$ cat src/rtl/crc_pkg.sv
// Shared definitions for the serial CRC block: output-phase FSM states,
// default CRC width and the polynomial used by the sibling LFSR.
package crc_pkg;

  typedef enum logic [1:0] {
    IDLE  = 2'd0,
    DATA  = 2'd1,
    SHIFT = 2'd2
  } state_t;

  localparam int CRC_WIDTH_DEFAULT = 8;

  // CRC-8 (x^8 + x^2 + x + 1), implicit top bit.
  localparam logic [7:0] CRC_POLY = 8'h07;

endpackage : crc_pkg

$ cat src/rtl/crc_valid_counter_if.sv
// Frame qualifier in, shift-out valid back: the handshake between the CRC
// data source and the output-phase controller.
interface crc_valid_counter_if;

  logic active;
  logic valid;

  modport master (output active, input  valid);
  modport slave  (input  active, output valid);

endinterface : crc_valid_counter_if

$ cat src/rtl/crc_valid_counter.sv
// Output-phase controller: after a frame's active phase ends, holds valid
// high for exactly CRC_WIDTH cycles while the CRC register is shifted out.
module crc_valid_counter
  import crc_pkg::*;
#(
  parameter  int CRC_WIDTH = CRC_WIDTH_DEFAULT,
  localparam int CNT_W     = $clog2(CRC_WIDTH + 1)
) (
  input logic                clk,
  input logic                rst,
  crc_valid_counter_if.slave bus
);

  if (CRC_WIDTH < 1 || CRC_WIDTH > 255) begin : g_bad_width
    $error("crc_valid_counter: CRC_WIDTH must be within 1..255");
  end

  localparam logic [CNT_W-1:0] CNT_LOAD = CNT_W'(CRC_WIDTH - 1);

  state_t           state_q, state_d;
  logic [CNT_W-1:0] cnt_q,   cnt_d;
  logic             valid_q, valid_d;

  always_comb begin
    // NOTE: every output of this block gets a default first, so no path
    // through the case can leave a signal unassigned and infer a latch.
    state_d = state_q;
    cnt_d   = '0;
    valid_d = 1'b0;

    case (state_q)
      IDLE: begin
        if (bus.active) state_d = DATA;
      end

      DATA: begin
        if (!bus.active) begin
          state_d = SHIFT;
          cnt_d   = CNT_LOAD;
          valid_d = 1'b1;
        end
      end

      SHIFT: begin
        // A new frame during shift-out wins; the remaining bits are dropped.
        if (bus.active) begin
          state_d = DATA;
        end else if (cnt_q == '0) begin
          state_d = IDLE;
        end else begin
          cnt_d   = cnt_q - CNT_W'(1);
          valid_d = 1'b1;
        end
      end

      default: state_d = IDLE;
    endcase
  end

  // NOTE: state flops use non-blocking assignments so every register samples
  // the pre-edge values of the others, independent of statement order.
  always_ff @(posedge clk or negedge rst) begin
    if (!rst) begin
      state_q <= IDLE;
      cnt_q   <= '0;
      valid_q <= 1'b0;
    end else begin
      state_q <= state_d;
      cnt_q   <= cnt_d;
      valid_q <= valid_d;
    end
  end

  assign bus.valid = valid_q;

endmodule : crc_valid_counter

$ cat src/flat_wrapper.sv
// flat-port wrapper written by rule: the top's interface ports become plain ports
module crc_valid_counter_flat import crc_pkg::*;
#(
  parameter  int CRC_WIDTH = CRC_WIDTH_DEFAULT,
  localparam int CNT_W     = $clog2(CRC_WIDTH + 1)
)
  (clk, rst, bus_active, bus_valid);
  crc_valid_counter_if bus_i ();
  input logic clk;
  input logic rst;
  input wire logic [$bits(bus_i.active)-1:0] bus_active;
  output wire logic [$bits(bus_i.valid)-1:0] bus_valid;
  assign bus_i.active = bus_active;
  assign bus_valid = bus_i.valid;
  crc_valid_counter #(.CRC_WIDTH(CRC_WIDTH)) u_core (.clk(clk), .rst(rst), .bus(bus_i));
endmodule
$ cat config.mk
export PLATFORM = ihp-sg13g2
export DESIGN_NAME = crc_valid_counter_flat
export DESIGN_NICKNAME = d
export VERILOG_FILES = /design/src/rtl/crc_pkg.sv /design/src/rtl/crc_valid_counter_if.sv /design/src/rtl/crc_valid_counter.sv /design/src/flat_wrapper.sv
export SDC_FILE = /design/constraint.sdc
export NUM_CORES = 1
export LEC_CHECK = 0
export ABC_AREA = 1
export BUFFER_PORTS_ARGS = -buffer_cell sg13g2_buf_2
export CORE_AREA = 24 24 87 90
export DETAILED_ROUTE_END_ITERATION = 12
export DIE_AREA = 0 0 111 114
export GPL_ROUTABILITY_DRIVEN = 0
export PLACE_DENSITY_LB_ADDON = 0.05
export SYNTH_ARGS = -nofsm -noshare
export SYNTH_HDL_FRONTEND = slang
export SYNTH_SLANG_ARGS = --single-unit
$ cat constraint.sdc
create_clock -name clk -period 1.4 [get_ports clk]
set_clock_uncertainty 0.15 [all_clocks]
set_input_delay 0.28 -clock clk [delete_from_list [all_inputs] [get_ports clk]]
set_output_delay 0.28 -clock clk [all_outputs]
set_load 0.005 [all_outputs]
* After elaboration in Yosys (flattened, before gate mapping)
Cells that the tools add are included.
** Storage, ports and cells
- Flip-flop bits (word level) :: 7
- Latch bits :: 0
- Bits in writable memories :: 0
- Memory bits (read-only) :: 0
- Input bits :: 3
- Memories :: 0
** Operators by class
- Add/subtract/negate cells :: 1
- Multiply operators :: 0
- Div/mod/pow operators :: 0
- Magnitude comparators :: 0
- Equal/unequal tests :: 5
- Shifts and indexed selects :: 0
- Multiplexer cells :: 13
- Bitwise operators :: 0
- Reductions and logical operators :: 3
** Operator list (count)
- $mux W2 :: 4
- $mux W4 :: 2
- $pmux W4 S2 :: 1
- $pmux W2 S3 :: 1
- $logic_not A4 Y1 :: 1
- $ne A2 B2 Y1 const B :: 2
- $sub A4 B1 Y4 const B :: 1
- $mux W1 :: 3
- $mux W3 :: 1
- $ne A3 B2 Y1 const B :: 1
- $reduce_and A3 Y1 :: 1
- $eq A2 B1 Y1 const B :: 1
- $eq A2 B2 Y1 const B :: 1
- $logic_not A2 Y1 :: 1
- $pmux W1 S2 :: 1

* Longest topological paths before layout
Gate-level depths: netlist of the first run.
- Depth after elaboration :: 4
- Mapped depth :: 5
- Gate-level depth less buffers :: 5

* Worst setup path after synthesis of the first run
OpenSTA, ideal clock, no wires.
- Kind :: input -> register
- From :: input bus_active
- To :: register u_core.cnt_q[0]
- Setup time :: 0.122 ns
- Arrival time :: 0.539 ns
- Path slack :: 0.589 ns
- Stages on the path :: 3
- Path buffers :: 0
- Cells stage by stage :: nor3_2 > a21oi_2 > nor2b_1
** On the way
- Cells in the longest elaborated chain, start to end :: 2
- Elaborated cells on any way between the ends :: 3
- Classes of those cells :: 3 x mux
** RTL lines
- from (decl) :: RTL line flat_wrapper.sv:11 : input wire logic [$bits(bus_i.active)-1:0] bus_active;
- $mux W4 / $mux W3 (equally long branches) :: RTL line crc_valid_counter.sv:46, crc_valid_counter.sv:37
- $pmux W4 S2 (*) :: RTL line crc_valid_counter.sv:31 : case (state_q)
- named net u_core.cnt_d[0] :: RTL line crc_valid_counter.sv:21 : logic [CNT_W-1:0] cnt_q, cnt_d;
- to (signal assigned) :: RTL line crc_valid_counter.sv:69 : cnt_q <= cnt_d;
- to (decl) :: RTL line crc_valid_counter.sv:21
Mark *: on every way through the listed nets, which the timed path passes. The rest lies on a longest branch.
A chain may end at the register's enable or synchronous reset.

* Worst setup path after layout of the first run
- From :: register u_core.cnt_q[0]
- To :: register u_core.cnt_q[0]
** On the way
- Cells in the longest elaborated chain, start to end :: 4
- Elaborated cells on any way between the ends :: 5
- Classes of those cells :: 1 x add/sub; 3 x mux; 1 x reduce/logical
** RTL lines
- $sub A4 B1 Y4 / $logic_not A4 Y1 (equally long branches) :: RTL line crc_valid_counter.sv:51, crc_valid_counter.sv:48
- $mux W4 (*) :: RTL line crc_valid_counter.sv:48 : end else if (cnt_q == '0) begin
- $mux W4 (*) :: RTL line crc_valid_counter.sv:46 : if (bus.active) begin
- $pmux W4 S2 (*) :: RTL line crc_valid_counter.sv:31
- named net u_core.cnt_d[0] :: RTL line crc_valid_counter.sv:21
Marks and branches as above.

==> results of run 1 <==
-- metrics by stage --
stage / hold slack (ns) / cell area [µm²] / total power, mW
floorplan: 0.118 / 557 / 0.318
global route: 0.138 / 617 / 0.437
finish: 0.144 / 617 / 0.416
CTS: 0.146 / 617 / 0.421
detailed placement: 0.131 / 584 / 0.332
global placement: 0.131 / 584 / 0.332
-- flip-flops by register name (all words and copies together), names as in the netlist --
| name | cells |
|---|---|
| u_core.cnt_q | 4 |
| u_core.state_q | 2 |
| u_core.bus.valid | 1 |
-- metal layers --
metal / wire (µm) / part of all wire / vias to the layer above / GRT usage
Metal3: 389 / 0.46 / 0 / 0.0213
Metal1: - / - / 115 / -
Metal2: 465 / 0.54 / 79 / 0.0255
Metal5: 0 / 0 / - / 0
Metal4: 0 / 0 / 0 / 0
-- layout by cell type, fill, tap and decap left out --
cell type	n
nand2_1	3
nor2b_1	2
buf_2	6
o21ai_1	1
dfrbpq_1	7
nand2_2	1
nor3_2	1
inv_1	8
nor2_2	2
nand3_1	3
xnor2_1	1
a21oi_2	1
and3_1	1
a21oi_1	1
-- report_power, final --
part | internal [mW] | switching, mW | total, mW
Clock | 0.0444 | 0.0440 | 0.0886
Sequential | 0.286 | 0.00727 | 0.294
Combinational | 0.0149 | 0.0187 | 0.0337
Total | 0.346 | 0.0700 | 0.416
-- path summary, 6_finish.rpt --
kind / startpoint / endpoint / slack [ns]
worst max-delay path: u_core.cnt_q[0] / u_core.cnt_q[0] / 0.54
worst min-delay path: u_core.cnt_q[3] / u_core.cnt_q[3] / 0.14
worst max register to register: u_core.cnt_q[0] / u_core.cnt_q[0] / 0.54
worst min register to register: u_core.cnt_q[3] / u_core.cnt_q[3] / 0.14
max in group asynchronous: rst / u_core.state_q[0] / 0.85
min in group asynchronous: rst / u_core.cnt_q[2] / 0.22
-- logic make-up (layout without fill, tap and decap cells) --
| kind of cell | after synthesis | after routing | synth area share |
|---|---|---|---|
| DFF | 7 | 7 | 0.616 |
| and+or+nand+nor | 13 | 13 | 0.231 |
| xor gates and xnor gates | 1 | 1 | 0.0261 |
| buffers and inverters | 7 | 14 | 0.0684 |
| AOI/OAI and AO/OA | 3 | 3 | 0.0586 |
-- cell type report --
class,instances,area [µm²]
Clock buffer,3,27.2
Clock inverter,1,5.44
Fill cell,287,3190
Inverter,7,38.1
Multi-Input combinational cell,17,176
Sequential cell,7,343
Timing Repair Buffer,3,27.2
-- worst max-delay path: cells and delay by family (launching register included) --
kind	cells	cell delay, ns
DFF	1	0.22
and+or+nand+nor	3	0.25
AOI/OAI and AO/OA	1	0.14
==> run metrics, run 1 <==
crit path max fanout 4; clock transition at the registers of the reported paths 0.05 ns; Final Hold Fails 0; VDD IR max just under 3000 µV; sequential area share after synthesis 0.616; share of cells above drive strength 1 0.289; Fmax about 1.2 GHz; Hold Path Stages 1; unrepaired setup endpoints after global routing false; setup TNS 0 ns; area of the die 12700 µm²; final core area utilization 0.162; minimum clock period ~0.86 ns; max-fanout violation count 0; Max-cap violations 0; critical-path cell list nor2_2 -> nand3_1 -> a21oi_2 -> nor2b_1; core area 3800 µm²; Post-Route WL 854 µm; CTS tree done; DR DRC count 0; Post-synth top cells 7 x dfrbpq_1, 7 x inv_1, 3 x nand2_1, 3 x nand3_1; worst slack at placement roughly 0.43 ns; Worst setup EP type flop; clock latency on the worst-skew pair approximately 0.15 ns; DR iter-0 viols 9; Area growth, synth to finish 10.7%; drt wl/cell 22.5 µm; post-route ant nets 0; syn nets 34; first-pass GRT wire length 1390 µm; # resized after CTS 0; mean number of vias per cell 5.11; number of nets in the layout 42; Hold Buf Count CTS 0; Clock Tree Buf Depth 2; Die X about 110 µm; initial antenna violation count 0; crit path kind flop to flop; share of the cycle needed by the critical path after routing 0.616; Leak 199 nW; max_slew headroom 0.950; startpoint types flop; Num CTS Buffers 3; Mapped Cells 31; pwr dens roughly 670 nW/µm²; vias in the first global route 220; Worst Tran Pin Value 0.125 ns; Ports 4; 1st-pass router iterations 2; grt ovf 0; ANT cells 0; Synth Register Bits 7; port bufs 3; floorplan row count 16; placed insts 34; setup ws final 0.537 ns; Synth area leader dfrbpq_1; initial core utilization 0.146; CP max stage delay 0.22 ns; final setup vio count 0; unique cell type count in the Yosys netlist 13; Non-Filler Instances 38; dpl hpwl 661 µm; vias 194; H-tree Lvls 1; Synth Flop Type dfrbpq_1; GRT Total Usage 0.0116; top post-synthesis cells by area dfrbpq_1 62%, inv_1 6.8%, nand3_1 4.9%; Setup Buffers After CTS 0; max-slew violation count 0; clk sinks 7; Critical Path AT 0.75 ns; Die H 114 µm; outcome completed; clk root buf buf_2; Syn Area/Cell 18.0 µm²; critical path required time 1.28 ns; largest net degree at the start of global routing 8; Post-Synthesis Cell Area 557 µm²; Hold Path Class flop to flop; Synth top area share 0.616; slowest CP cell dfrbpq_1; Ys Warns 1; Worst R2R Path Depth 4; tap cells 0
No activity file was read; power rests on OpenSTA's default activity.
==> run 2, diff against run 1 <==
- clock period: 1.4 -> 0.8 ns (I/O delays scaled with it)
==> run 2 against run 1 <==
Maximum frequency rose by 4.0%. Global-route usage up 0.20 points. Cell count is 26% higher. First-iteration DRC count increased by 56%. Register-to-register slack lost 0.57 ns. Die area did not move. The flow now finishes with violations (negative setup slack).
==> run metrics, run 2 (synthesis gave the netlist of run 1 again) <==
DR DRC count 0 (unchanged); vias in the first global route 247 (+12%); clock transition at the registers of the reported paths 0.04 ns (about the same); first-pass GRT wire length 1630 µm (+17%); Area growth, synth to finish 27.4%; clock latency on the worst-skew pair 0.15 ns (about the same); Critical Path AT 0.71 ns (-0.04 ns); commonest non-fill, non-tap cell in the layout buf_1; max-fanout violation count 0 (unchanged); critical path required time 0.68 ns (-0.60 ns); Clock power frac 0.205 (-0.008); Clock Tree Buf Depth 2 (unchanged); clk sinks 7 (unchanged); max_slew headroom 0.942 (-0.00833); failing checks negative setup slack; cell area after placement 621 µm² (+6.2%); P_sw 0.130 mW (+86%); Metal2 wire length 556 µm (+20%); Die X 111 µm (unchanged); Die H 114 µm (unchanged); Seq pwr share 0.685 (-0.021); largest register by flop count u_core.cnt_q; Fmax 1.21 GHz (+4.0%); highest metal used Metal4; outcome complete, but fails checks; crit path kind flop to flop; floorplan row count 16 (unchanged); worst slack at placement -0.0599 ns (-0.490 ns); unrepaired setup endpoints after global routing true; vias 232 (+20%); Overall Power 0.756 mW (+82%); most frequent cells in the layout 9 x buf_1, 7 x buf_2, 6 x inv_1; Sw Ratio 0.172 (+0.00359); Power Internal 0.625 mW (+81%); 1st-pass router iterations 3 (+1); GRT Total Usage 0.0136 (+0.00197); setup TNS -0.134 ns (-0.134 ns); share of the cycle needed by the critical path after routing 1.04 (+0.421); Hold Path Class primary input to flop; H-tree Lvls 1 (unchanged); final setup vio count 6 (+6); initial antenna violation count 0 (unchanged); max reg flops 4 (unchanged); area of the die 12700 µm² (unchanged); Worst Tran Pin Value 0.146 ns (+0.0209 ns); startpoint types flop; core area 3800 µm² (unchanged); minimum clock period 0.830 ns (-0.0331 ns); pwr dens 1070 nW/µm² (+58%); number of nets in the layout 52 (+24%); grt ovf 0 (unchanged); largest net degree at the start of global routing 8 (unchanged); post-route ant nets 0 (unchanged); ANT cells 0 (unchanged); tap cells 0 (unchanged); Metal3 WL 424 µm (+9.0%); dpl hpwl 683 µm (+3.3%); Post-Route WL 988 µm (+16%); CTS tree done; mean number of vias per cell 4.83 (-5.3%); Num CTS Buffers 3 (unchanged); Ports 4 (unchanged); Hold Buf Count CTS 0 (unchanged); max-slew violation count 0 (unchanged); crit path max fanout 3 (-1); VDD IR max 3550 µV (+22%); Final Hold Fails 0 (unchanged); port bufs 3 (unchanged); Worst setup EP type flop; Leak 193 nW (-2.9%); Metal4 Wirelength 7 µm (+7 µm); clk root buf buf_2; Max-cap violations 0 (unchanged); post-route cell area 709 µm² (+15%); Logic pwr share 0.110 (+0.029); drt wl/cell 20.6 µm (-8.4%); setup ws final -0.0298 ns (-0.567 ns); share of cells above drive strength 1 0.417 (+0.127); DR iter-0 viols 14 (+5); initial core utilization 0.146 (unchanged); Hold WS 0.0822 ns (-0.0620 ns)
==> run 2: routing by layer <==
metal   track usage  vias to the layer above
Metal3       0.0216                        2
Metal2       0.0343                       96
Metal5            0                        -
Metal1            -                      134
Metal4            0                        0
==> run 2: worst paths after layout <==
check / startpoint / slack (ns) / endpoint / depth (start not counted)
min: bus_active / 0.08 / u_core.state_q[0] / 4
max in group asynchronous: rst / 0.36 / u_core.cnt_q[3] / 1
max: u_core.cnt_q[1] / -0.03 / u_core.cnt_q[1] / 5
min in group asynchronous: rst / 0.11 / u_core.cnt_q[0] / 1
min reg2reg: u_core.cnt_q[3] / 0.14 / u_core.cnt_q[3] / 1
max reg2reg: u_core.cnt_q[1] / -0.03 / u_core.cnt_q[1] / 5
==> run 2: final cells by class <==
class                           count  area, µm²
Fill cell                         288       3090
Timing Repair Buffer               13        102
Sequential cell                     7        350
Clock buffer                        3       27.2
Clock inverter                      1       5.44
Multi-Input combinational cell     17        183
Inverter                            7       41.7
==> run 2: per-stage QoR <==
step / instances / util
3_3_place_gp: 39 / 0.163
6_report: 48 / 0.187
2_1_floorplan: 31 / -
4_1_cts: 47 / 0.182
5_1_grt: 48 / 0.187
3_5_place_dp: 39 / 0.163
==> run 2: power by group through the flow <==
stage / clock [mW] / combinational (mW) / sequential (mW)
2_1_floorplan: 0 / 0.0391 / 0.518
3_3_place_gp: 0 / 0.0692 / 0.519
3_5_place_dp: 0 / 0.0673 / 0.520
4_1_cts: 0.161 / 0.0792 / 0.516
5_1_grt: 0.178 / 0.0955 / 0.520
6_report: 0.155 / 0.0830 / 0.518
==> run 2: what timing repair did <==
item | CTS | global route
resized for setup | 5 | 4
pin swaps | 4 | 3
setup buffers | 4 | 1
endpoints found under the setup margin | 5 | 6
==> run 2: critical path: stages (launching register included) <==
cell and delay [ns]:
dfrbpq_2 0.20, nor2_2 0.07, nand3_1 0.11, buf_1 0.10
nand3_1 0.04, nand2_1 0.05
==> run 3, diff against run 2 <==
--- a/config.mk
+++ b/config.mk
@@ -9,2 +9,3 @@
 export BUFFER_PORTS_ARGS = -buffer_cell sg13g2_buf_2
+export CAP_MARGIN = 20
 export CORE_AREA = 24 24 87 90
@@ -14,2 +15,3 @@
 export PLACE_DENSITY_LB_ADDON = 0.05
+export SLEW_MARGIN = 20
 export SYNTH_ARGS = -nofsm -noshare
==> constraint.sdc (replaced) <==
create_clock -name clk -period 0.8 [get_ports clk]
set_clock_uncertainty 0.15 [all_clocks]
set_input_delay 0.2 -clock clk [delete_from_list [all_inputs] [get_ports clk]]
set_output_delay 0.2 -clock clk [all_outputs]
set_load 0.005 [all_outputs]
==> run 3 against run 2 <==
The flow still finishes with violations (negative setup slack). Setup slack got worse by 0.0061 ns. Clock power is essentially flat. Via count is 3.4% lower. Global-route usage is 0.058 points lower. Wire length decreased by 6.0%. First-iteration DRC count decreased by 43%. Sequential cell count stayed put. Final area decreased by 3.8%. Maximum frequency fell by 0.73%. Largest power group unchanged.
==> run metrics, run 3 (synthesis gave the netlist of run 1 again) <==
Die X 111 µm (unchanged); Area growth, synth to finish 22.5%; crit path kind flop to flop; number of nets in the layout 50 (-3.8%); port bufs 3 (unchanged); RR Startpoint u_core.cnt_q[0]; Fmax 1.20 GHz (-0.73%); fillers 285 (-1.0%); worst hold start bus_active; area of the multi-input gates 176 µm² (-4.0%); Final Hold Fails 0 (unchanged); floorplan row count 16 (unchanged); core area 3800 µm² (unchanged); Post-Route WL 929 µm (-6.0%); GRT Total Usage 0.0130 (-0.000575); VDD IR max 3470 µV (-2.3%); Metal4 Wirelength 0 µm (-100%); clk root buf buf_2; worst slack at placement -0.0894 ns (-0.0295 ns); initial antenna violation count 0 (unchanged); startpoint types flop; max reg flops 4 (unchanged); reg2reg end u_core.cnt_q[1]; Max-cap violations 0 (unchanged); grt ovf 0 (unchanged); failing checks negative setup slack; H-tree Lvls 1 (unchanged); DR DRC count 0 (unchanged); DR iter-0 viols 8 (-6); Top cell by count, worst path nand3_1; Non-Filler Instances 46 (-4.2%); crit path max fanout 2 (-1); max_slew headroom 0.945 (+0.00364); ANT cells 0 (unchanged); vias 224 (-3.4%); CP delay by family, top simple AND/OR/NAND/NOR gates; outcome complete, but fails checks; Hold Buf Count CTS 0 (unchanged); setup ws final -0.0359 ns (-0.00613 ns); Worst R2R Setup Slack -0.04 ns (about the same); first-pass GRT wire length 1480 µm (-8.9%); minimum clock period 0.836 ns (+0.00613 ns); Critical Path AT 0.72 ns (about the same); Metal2 wire length 562 µm (+1.1%); Hold Path Class primary input to flop; clk sinks 7 (unchanged); final core area utilization 0.179 (-0.00716); Hold WS 0.123 ns (+0.0408 ns); critical-path cell list nor2_2 -> nand3_1 -> buf_1 -> nand3_1 -> nand2_1; worst hold endpoint u_core.state_q[0]; largest net degree at the start of global routing 8 (unchanged); 1st-pass router iterations 2 (-1); Hold Path Stages 4 (unchanged); critical path required time 0.68 ns (about the same); CTS tree done; Die H 114 µm (unchanged); post-route ant nets 0 (unchanged); CP max stage delay 0.19 ns (about the same); Worst Tran Pin Value 0.137 ns (-0.00913 ns); final setup vio count 3 (-3); Worst R2R Path Depth 5 (unchanged); mean number of vias per cell 4.87 (+0.75%); drt wl/cell 20.2 µm (-1.9%); unrepaired setup endpoints after global routing true; share of the cycle needed by the critical path after routing 1.04 (+0.00767); Storage cell area 348 µm² (-0.52%); Setup Buffers After CTS 0 (-4); Worst Path Buf+Inv 1 (unchanged); Clock Tree Buf Depth 2 (unchanged); tap cells 0 (unchanged); clock transition at the registers of the reported paths 0.04 ns (about the same); dpl hpwl 695 µm (+1.8%); setup TNS -0.0693 ns (+0.0647 ns); share of cells above drive strength 1 0.326 (-0.0906); Worst setup EP type flop; Ports 4 (unchanged); initial core utilization 0.146 (unchanged); most frequent cells in the layout 8 x buf_1, 7 x inv_1, 6 x buf_2; Leak 195 nW (+0.71%); Num CTS Buffers 3 (unchanged); Metal3 WL 366 µm (-14%); pwr dens 1090 nW/µm² (+2.7%); placed insts 42 (+7.7%); max-fanout violation count 0 (unchanged); area of the die 12700 µm² (unchanged); max-slew violation count 0 (unchanged); largest register by flop count u_core.cnt_q; clock latency on the worst-skew pair 0.15 ns (about the same); commonest non-fill, non-tap cell in the layout buf_1; slowest CP cell dfrbpq_2; vias in the first global route 244 (-1.2%)
## run 3: routing by layer
metal | track usage | vias to the layer above | part of all wire
Metal3 | 0.0202 | 0 | 0.39
Metal2 | 0.0336 | 94 | 0.60
Metal1 | - | 130 | -
Metal4 | 0 | 0 | 0
Metal5 | 0 | - | 0
## run 3: how the worst max path moves through the flow
stage	end	slack (ns)	from	depth (start not counted)
6_report	u_core.cnt_q[1]	-0.04	u_core.cnt_q[0]	5
5_1_grt	u_core.cnt_q[2]	-0.09	u_core.state_q[1]	4
4_1_cts	u_core.cnt_q[2]	-0.05	u_core.state_q[1]	4
3_5_place_dp	u_core.cnt_q[2]	-0.09	bus_active	4
3_3_place_gp	u_core.cnt_q[2]	-0.09	bus_active	4
2_1_floorplan	u_core.cnt_q[0]	0.03	u_core.cnt_q[0]	4
## run 3: final cells by class
cell class	instances	area share
Clock buffer	3	0.0399
Clock inverter	1	0.00798
Inverter	7	0.0585
Multi-Input combinational cell	17	0.258
Sequential cell	7	0.511
Timing Repair Buffer	11	0.125
## run 3: worst register-to-register path: stages (launching register included)
cell	delay [ns]
dfrbpq_2	0.19
nor2_2	0.07
nand3_1	0.12
buf_1	0.10
nand3_1	0.04
nand2_1	0.05
## run 3: repair_timing
action | 4_1_cts | 5_1_grt
endpoints found under the setup margin | 5 | 6
gates resized for setup | 2 | 2
pin swaps | 2 | 2
## run 3: power by group
part	total, mW	internal (mW)	switching [mW]
clock	0.153	0.0776	0.0756
sequential	0.515	0.505	0.00982
combinational	0.0774	0.0370	0.0404
total	0.746	0.620	0.126
## run 3: per-stage QoR
stage          area [µm²]  power, mW
2_1_floorplan         557      0.557
3_3_place_gp          642      0.597
3_5_place_dp          642      0.594
4_1_cts               679      0.751
5_1_grt               682      0.782
6_report              682      0.746
